===== config.mk =====
export PLATFORM = ihp-sg13g2
export DESIGN_NAME = throughout_burst_sched
export DESIGN_NICKNAME = d
export VERILOG_FILES = /design/src/rtl/throughout_burst_sched.sv
export SDC_FILE = /design/constraint.sdc
export NUM_CORES = 1
export LEC_CHECK = 0
export BUFFER_PORTS_ARGS = -buffer_cell sg13g2_buf_4
export CAP_MARGIN = 20
export CORE_AREA = 25 25 88 91
export DETAILED_ROUTE_END_ITERATION = 7
export DIE_AREA = 0 0 113 116
export PLACE_DENSITY = 0.63
export SYNTH_ARGS = -nofsm -noshare
export SYNTH_HDL_FRONTEND = slang
export SYNTH_SLANG_ARGS = --single-unit

===== constraint.sdc =====
create_clock -name clk -period 1.04 [get_ports clk]
set_input_delay 0.052 -clock clk [delete_from_list [all_inputs] [get_ports clk]]
set_output_delay 0.052 -clock clk [all_outputs]
set_load 0.1 [all_outputs]

===== src/rtl/throughout_burst_sched.sv =====
// Round-robin burst scheduler: grants one of two requesters an a/b burst of len beats,
// then closes it with a c (done) or abrt pulse followed by GAP idle cycles.
module throughout_burst_sched #(
  parameter int LEN_W = 4,
  parameter int GAP   = 1
) (
  input  logic             clk,
  input  logic             rst,
  input  logic             req0,
  input  logic             req1,
  input  logic [LEN_W-1:0] len0,
  input  logic [LEN_W-1:0] len1,
  input  logic             abort,
  output logic             gnt0,
  output logic             gnt1,
  output logic             a,
  output logic             b,
  output logic             c,
  output logic             abrt,
  output logic             busy,
  output logic             owner,
  output logic [LEN_W-1:0] beat_cnt,
  output logic [1:0]       state_dbg
);

  localparam int GW = (GAP > 1) ? $clog2(GAP) : 1;

  typedef enum logic [1:0] {
    S_IDLE  = 2'd0,
    S_BURST = 2'd1,
    S_GAP   = 2'd2
  } state_t;

  state_t           state, state_d;
  logic [LEN_W-1:0] rem, rem_d;
  logic [LEN_W-1:0] cnt_d;
  logic [GW-1:0]    gap_cnt, gap_d;
  logic             pri, pri_d;
  logic             owner_d, gnt0_d, gnt1_d, c_d, abrt_d;
  logic             win;
  logic [LEN_W-1:0] win_len;

  // Handshake: req0/req1 are levels held until the matching one-cycle gnt pulse;
  // a request that drops before its grant is forgotten.
  always_ff @(posedge clk or posedge rst) begin
    if (rst) begin
      state    <= S_IDLE;
      rem      <= '0;
      beat_cnt <= '0;
      gap_cnt  <= '0;
      pri      <= 1'b0;
      owner    <= 1'b0;
      gnt0     <= 1'b0;
      gnt1     <= 1'b0;
      c        <= 1'b0;
      abrt     <= 1'b0;
    end else begin
      state    <= state_d;
      rem      <= rem_d;
      beat_cnt <= cnt_d;
      gap_cnt  <= gap_d;
      pri      <= pri_d;
      owner    <= owner_d;
      gnt0     <= gnt0_d;
      gnt1     <= gnt1_d;
      c        <= c_d;
      abrt     <= abrt_d;
    end
  end

  always_comb begin
    state_d = state;
    rem_d   = rem;
    cnt_d   = beat_cnt;
    gap_d   = gap_cnt;
    pri_d   = pri;
    owner_d = owner;
    gnt0_d  = 1'b0;
    gnt1_d  = 1'b0;
    c_d     = 1'b0;
    abrt_d  = 1'b0;
    win     = 1'b0;
    win_len = len0;
    case (state)
      S_IDLE: begin
        if (req0 || req1) begin
          // pri names the requester that was not granted last.
          win     = (req0 && req1) ? pri : req1;
          win_len = win ? len1 : len0;
          rem_d   = (win_len == '0) ? '0 : win_len - LEN_W'(1);
          cnt_d   = LEN_W'(1);
          owner_d = win;
          pri_d   = ~win;
          gnt0_d  = ~win;
          gnt1_d  = win;
          state_d = S_BURST;
        end
      end
      S_BURST: begin
        if (abort) begin
          abrt_d  = 1'b1;
          gap_d   = '0;
          state_d = S_GAP;
        end else if (rem == '0) begin
          c_d     = 1'b1;
          gap_d   = '0;
          state_d = S_GAP;
        end else begin
          rem_d = rem - LEN_W'(1);
          cnt_d = beat_cnt + LEN_W'(1);
        end
      end
      S_GAP: begin
        if (gap_cnt == GW'(GAP - 1)) begin
          cnt_d   = '0;
          state_d = S_IDLE;
        end else begin
          gap_d = gap_cnt + GW'(1);
        end
      end
      default: state_d = S_IDLE;
    endcase
  end

  // Decodes of the state register, so still free of input-to-output paths.
  assign a         = (state == S_BURST);
  assign b         = (state == S_BURST);
  assign busy      = (state != S_IDLE);
  assign state_dbg = state;

endmodule


==> results of run 1 <==
-- final cells by class --
class,instances,share of cell area
Sequential cell,16,0.367
Multi-Input combinational cell,78,0.355
Clock buffer,7,0.0278
Timing Repair Buffer,36,0.216
Inverter,10,0.0338
-- critical path, cell delays in order --
cell and delay (ps):
dlygate4sd3_1 360, buf_4 80, a21o_1 120, a21o_1 120
nand2b_1 100, o21ai_1 110, a21o_1 130
-- per-layer routing --
| layer | GRT usage | share of wire | up-vias |
|---|---|---|---|
| Metal3 | 0.0599 | 0.43 | 8 |
| Metal5 | 0 | 0 | - |
| Metal2 | 0.0932 | 0.56 | 343 |
| Metal4 | 0 | 0.012 | 0 |
| Metal1 | - | - | 454 |
-- worst paths after layout --
kind | start | to | slack, ps
max | abort | rem[2]$_DFFE_PP0P_ | 20
min | req0 | gnt0$_DFF_PP0_ | 60
max reg2reg | state_dbg[0]$_DFFE_PP0P_ | beat_cnt[1]$_DFFE_PP0P_ | 80
min reg2reg | owner$_DFFE_PP0P_ | owner$_DFFE_PP0P_ | 290
max in group asynchronous | rst | rem[1]$_DFFE_PP0P_ | 660
min in group asynchronous | rst | c$_DFF_PP0_ | 80
-- repair_timing --
item,4_1_cts,5_1_grt
hold endpoints to repair,1,0
setup buffers,0,0
endpoints found under the setup margin,0,4
hold buffers,1,0
resized for setup,0,3
-- cell usage after synthesis --
cell	n	area (um^2)
a221oi_1	1	14.5
a22oi_1	3	32.5
and2_1	2	18.1
nor4_2	1	21.8
inv_1	9	49.0
buf_2	1	9.07
xnor2_1	1	14.5
buf_1	1	7.26
nor2_2	2	21.8
nor3_1	2	18.1
a21oi_1	7	63.5
mux2_1	3	54.4
nand2b_2	1	14.5
o21ai_1	18	163
nor2b_1	1	9.07
or4_1	1	14.5
nand2b_1	3	27.2
dfrbpq_1	16	784
nand3_1	2	18.1
nand2_1	8	58.1
nand2_2	1	10.9
a21o_1	3	38.1
or2_1	5	45.4
nand3b_1	2	25.4
inv_4	1	10.9
nor2_1	11	79.8
buf_4	1	14.5
-- registers in the layout, summed over array words and instances, names as in the netlist --
signal     flops
gnt1           1
pri            1
state_dbg      2
gnt0           1
rem            4
abrt           1
beat_cnt       4
c              1
owner          1
-- metrics by stage --
step / hold WS (ps) / worst slack, ps / util
finish: 55.5 / 24.6 / 0.536
global route: 38.3 / 4.91 / 0.536
CTS: 45.1 / 33.5 / 0.535
detailed placement: 202 / 65.9 / 0.516
global placement: 206 / 103 / 0.516
floorplan: 108 / -133 / -
-- cells by family after synthesis --
kind of cell    synth area share
simple gates               0.234
mux                       0.0332
xor+xnor                 0.00886
flops                      0.478
buf+inv                   0.0554
compound gates             0.190
-- power breakdown --
| group | internal (mW) | switching [mW] |
|---|---|---|
| clock network | 0.116 | 0.135 |
| logic | 0.518 | 1.15 |
| registers | 1.18 | 0.145 |
==> reports/qor.yml, run 1 <==
outcome: "finished, final reports clean"
clockRootBuffer: "buf_2"
rows: 17
worstSetupPathType: "in -> reg"
path_clk_slew_ps: 50
mostFrequentLayoutCell: "buf_4"
area_delta_synth_final_pct: 31.2
hold_path_class: "in -> reg"
n_tap_cell: 0
min_path_cells: 3
num_antenna_cells: 0
multiInputGateArea_um2: 764
clk-insertion-delay-late_ps: 190
core_region_area_mm2: 0.00401
drc: 0
wl_metal4_um: 38
grt_usage: 0.0375
crit_path_end_kind: "flop"
wl_metal3_um: 1380
setup_tns_ps: 0
drt_first_iter_violations: 66
start_util: 0.409
clock.fmax_mhz: 985
syn_inst: 107
maxSlewViolCount: 0
dpl.hpwl_um: 2640
synth.cell_area_mm2: 0.00164
tightest_slew_ps: 231
seq_area_um2: 789
power_mw: 3.24
ir_drop_mv: 10.7
finalCritPeriodShare: 0.976
p_per_area_mw_per_mm2: 1510
place_area_mm2: 0.00207
setup_viol: 0
dieArea_mm2: 0.0131
worstPathArrival_ps: 1090
ff2ff_path_depth: 7
syn-num-nets: 120
wl_um: 3230
instances_no_fill: 147
fp.dieH_um: 116
drive_above_1_share: 0.299
synth-seq-cells: 16
num_vias: 805
drv_fanout: 0
gp_congestion: 0.497
yosys.cell_types.count: 27
design_area_mm2: 0.00215
avgRoutedWirePerCell_um: 22.0
final_antenna_net_count: 0
grt-ovfl-total: 0
grt_pass1_wl_um: 5230
hold_viol_final: 0
ys_seq_area_frac: 0.478
dr.pass1.iters: 4
skew_ps: 6.12
viasPerCell: 5.48
fp.dieW_um: 113
grt_pass1_vias: 858
yosys_warnings: 1
h-tree-depth: 2
avgSynthCellArea_um2: 15.3
p_leak_nw: 129
grt_setup_unrepaired: "no"
max_slew_margin: 0.908
maxCapViolCount: 0
cts_buffers: 5
place_inst: 139
antenna_found_initial: 0
cts_tree: "done"
min_period_ps: 1020
ios: 27
wl_metal2_um: 1810
clk_path_buf_depth: 2
nets: 160
cts_num_sinks: 16
critPathRequiredTime_ps: 1110
io_buffer_count: 26
fillerInstances: 237
start_kind: "primary input"
layout_common_cells: "buf_4 (26), o21ai_1 (18), dfrbpq_1 (13), nor2_1 (11)"
grt_start_max_net_pins: 9
crit_path_max_fanout: 4
(Power assumes the default switching activity.)
==> run 2, diff against run 1 <==
Settings changed: PLACE_DENSITY 0.63 to 0.74.
==> reports/qor.yml, run 2 (same netlist as run 1, synthesis figures left out) <==
outcome: "finished, final reports clean"
ios: 27
path_clk_slew_ps: 50
worst-path-stages: 6
r2r-start: "state_dbg[1]$_DFFE_PP0P_"
critPathCapture: "beat_cnt[2]$_DFFE_PP0P_"
finalCritPeriodShare: 0.935
cts_tree: "done"
hold_start: "req1"
ir_drop_mv: 7.62
ff2ff_setup_slack_ps: 70
worstSetupPathType: "reg -> reg"
n_tap_cell: 0
num_vias: 868
crit_start: "state_dbg[1]$_DFFE_PP0P_"
dpl.hpwl_um: 2690
power_mw: 3.29
grt_start_max_net_pins: 9
h-tree-depth: 2
worstPathArrival_ps: 1040
drive_above_1_share: 0.285
p_per_area_mw_per_mm2: 1510
avgRoutedWirePerCell_um: 22.4
fp.dieH_um: 116
pre_cts_ws_ps: 64.9
setup_tns_ps: 0
hold_viol_final: 0
dr.pass1.iters: 4
area_delta_synth_final_pct: 32.9
wl_um: 3380
maxSlewViolCount: 0
clk_path_buf_depth: 2
reg2reg_to: "beat_cnt[2]$_DFFE_PP0P_"
core_region_area_mm2: 0.00401
setup_viol: 0
grt_pass1_wl_um: 5170
drc: 0
crit_family: "compound AO/OA/AOI/OAI gates"
clockRootBuffer: "buf_2"
crit_path_end_kind: "flop"
ff2ff_path_depth: 6
cts_buffers: 5
min_period_ps: 973
tightest_slew_ps: 214
max_slew_margin: 0.915
p_leak_nw: 127
critPathBufInv: 1
grt-ovfl-total: 0
timing.critical_path.slowest_stage_cell: "dfrbpq_2"
skew_ps: 7.46
start_util: 0.409
grt_pass1_vias: 826
num_antenna_cells: 0
worstPathCellList: "nand2b_2 > nor2_2 > o21ai_1 > buf_2 > o21ai_1 > o21ai_1"
start_kind: "flop"
drv_fanout: 0
cpPeakStageDelay_ps: 200
gp_congestion: 0.528
fp.dieW_um: 113
crit_path_max_fanout: 5
rows: 17
clk-insertion-delay-late_ps: 190
cts_num_sinks: 16
drt_first_iter_violations: 40
clock.fmax_mhz: 1030
nets: 164
finalWorstSetupSlack_ps: 67.5
hold_path_class: "in -> reg"
mostFrequentLayoutCell: "buf_4"
critPathRequiredTime_ps: 1100
antenna_found_initial: 0
final_antenna_net_count: 0
dieArea_mm2: 0.0131
maxCapViolCount: 0
layout_common_cells: "buf_4 (26), o21ai_1 (18), dfrbpq_1 (14), buf_1 (12), nor2_1 (11)"
io_buffer_count: 26
min_path_cells: 2
viasPerCell: 5.75
crit_top_cell: "o21ai_1"
grt_usage: 0.0369
[run 2: cell types whose count changed in the layout (fill, tap and decap cells not counted), sizes merged]
cell | previous run | this run
buf | 42 | 46
[run 2: how the worst min path moves through the flow]
| stage | end | slack [ps] |
|---|---|---|
| floorplan | c$_DFF_PP0_ | 110 |
| global placement | c$_DFF_PP0_ | 200 |
| detailed placement | c$_DFF_PP0_ | 200 |
| CTS | c$_DFF_PP0_ | 6 |
| global route | gnt0$_DFF_PP0_ | 40 |
| finish | gnt0$_DFF_PP0_ | 50 |
[run 2: repair_timing]
| item | CTS | global route |
|---|---|---|
| gates resized for setup | 0 | 2 |
| setup buffers | 0 | 3 |
| hold buffers | 0 | 1 |
| hold endpoints to repair | 0 | 1 |
| endpoints found under the setup margin | 0 | 4 |
[run 2: stage by stage]
step / std cells / hold WS (ps) / area, um^2 / utilization
after floorplan: 107 / 108 / 1650 / -
after global placement: 140 / 199 / 2080 / 0.518
after detailed placement: 140 / 201 / 2080 / 0.518
after CTS: 147 / 5.60 / 2140 / 0.533
after global routing: 151 / 35.4 / 2180 / 0.543
final: 151 / 47.9 / 2180 / 0.543
[run 2: layer usage]
metal | track usage | up-vias | wire length [um]
Metal2 | 0.0925 | 387 | 1820
Metal3 | 0.0582 | 16 | 1490
Metal1 | - | 465 | -
Metal4 | 0 | 0 | 65
Metal5 | 0 | - | 0
[run 2: final cells by class]
cell class	count	area, um^2
fill	232	1830
sequential	16	787
multi-input combinational	78	764
timing repair buffer	40	494
inverter	10	72.6
clock buffer	7	59.9
[run 2: power breakdown]
| part | internal, mW | switching [mW] |
|---|---|---|
| clock | 0.116 | 0.136 |
| sequential | 1.17 | 0.140 |
| combinational | 0.540 | 1.18 |
| total | 1.83 | 1.46 |
==> run 3, diff against run 2 <==
Settings changed: CORE_AREA 25 25 88 91 to not set, CORE_MARGIN set to 25, CORE_UTILIZATION set to 40, DIE_AREA 0 0 113 116 to not set, PLACE_DENSITY 0.74 to 0.72.
==> reports/qor.yml, run 3 (same netlist as run 1, synthesis figures left out) <==
drive_above_1_share: 0.299
p_int_mw: 1.81
cts_num_sinks: 16
tightest_slew_ps: 218
antenna_found_initial: 0
crit_path_end_kind: "flop"
n_tap_cell: 0
min_period_ps: 968
clk-insertion-delay-late_ps: 180
timing.hold.ws_ps: 48.7
grt_usage: 0.0374
seq_area_um2: 787
rows: 16
seq_power_share: 0.407
start_util: 0.428
place_area_mm2: 0.00206
cts_tree: "done"
avgRoutedWirePerCell_um: 22.0
wl_um: 3240
combPwrFrac: 0.516
pre_cts_ws_ps: 71.2
critPathRequiredTime_ps: 1090
fillerInstances: 220
hold_path_class: "in -> reg"
fp.dieW_um: 114
drv_fanout: 0
cts_buffers: 5
worstSetupPathType: "reg -> reg"
dr.pass1.iters: 4
skew_ps: 2.69
p_per_area_mw_per_mm2: 1510
area_delta_synth_final_pct: 31.3
switching_power_mw: 1.44
clk_path_buf_depth: 2
max_slew_margin: 0.913
num_antenna_cells: 0
final_antenna_net_count: 0
clock.fmax_mhz: 1030
maxSlewViolCount: 0
viasPerCell: 5.63
clockPowerShare: 0.077
min_path_cells: 2
dieArea_mm2: 0.0130
maxCapViolCount: 0
setup_tns_ps: 0
instances_no_fill: 147
ir_drop_mv: 7.99
post-route-util: 0.562
num_vias: 827
fp.dieH_um: 114
path_clk_slew_ps: 50
worstPathArrival_ps: 1020
nets: 160
h-tree-depth: 2
start_kind: "flop"
drt_first_iter_violations: 51
hold_viol_final: 0
grt_start_max_net_pins: 9
outcome: "finished, final reports clean"
multiInputGateArea_um2: 767
gp_congestion: 0.518
layout_common_cells: "buf_4 (26), o21ai_1 (18), dfrbpq_1 (14), nor2_1 (10)"
ios: 27
p_leak_nw: 118
place_inst: 138
finalWorstSetupSlack_ps: 71.8
crit_path_max_fanout: 8
switching_share: 0.442
grt_pass1_vias: 863
power_mw: 3.25
ff2ff_path_depth: 7
grt_setup_unrepaired: "no"
dpl.hpwl_um: 2650
grt-ovfl-total: 0
io_buffer_count: 26
mostFrequentLayoutCell: "buf_4"
finalCritPeriodShare: 0.931
clockRootBuffer: "buf_2"
design_area_mm2: 0.00215
drc: 0
grt_pass1_wl_um: 5130
core_region_area_mm2: 0.00383
setup_viol: 0
run 3: cell types whose count changed in the layout (fill, tap and decap cells not counted), sizes merged:
cell / before / now
buf: 46 / 42
run 3: repair_timing:
item,CTS,global route
resized for setup,0,3
setup buffers,0,1
setup endpoints to repair,0,4
hold buffers,0,1
hold endpoints to repair,0,1
run 3: routing by layer:
metal   track usage  routed length [um]
Metal5            0                   0
Metal4            0                  17
Metal3       0.0602                1490
Metal2       0.0930                1740
run 3: critical path, stage by stage, from the launching register on:
cell	delay (ps)
dfrbpq_2	250
nand2b_2	130
inv_8	50
nand2_2	60
o21ai_1	100
buf_2	140
o21ai_1	60
o21ai_1	50
run 3: cell type report:
type,instances,share of cell area
timing repair buffer,36,0.216
clock buffer,7,0.0278
multi-input combinational,78,0.357
inverter,10,0.0337
sequential,16,0.366
run 3: power by group through the flow:
stage / logic, mW / clock network, mW / registers (mW)
after global placement: 1.65 / 0 / 1.32
after floorplan: 0.779 / 0 / 1.78
after CTS: 1.68 / 0.258 / 1.32
after global routing: 1.80 / 0.286 / 1.35
final: 1.68 / 0.249 / 1.32
after detailed placement: 1.67 / 0 / 1.33
run 3: worst paths after layout:
path	startpoint	end	slack [ps]
min in group asynchronous	rst	state_dbg[1]$_DFFE_PP0P_	90
worst min-delay path	abort	abrt$_DFF_PP0_	50
worst min register to register	owner$_DFFE_PP0P_	owner$_DFFE_PP0P_	300
worst max-delay path	state_dbg[0]$_DFFE_PP0P_	beat_cnt[2]$_DFFE_PP0P_	70
worst max register to register	state_dbg[0]$_DFFE_PP0P_	beat_cnt[2]$_DFFE_PP0P_	70
max in group asynchronous	rst	beat_cnt[2]$_DFFE_PP0P_	670
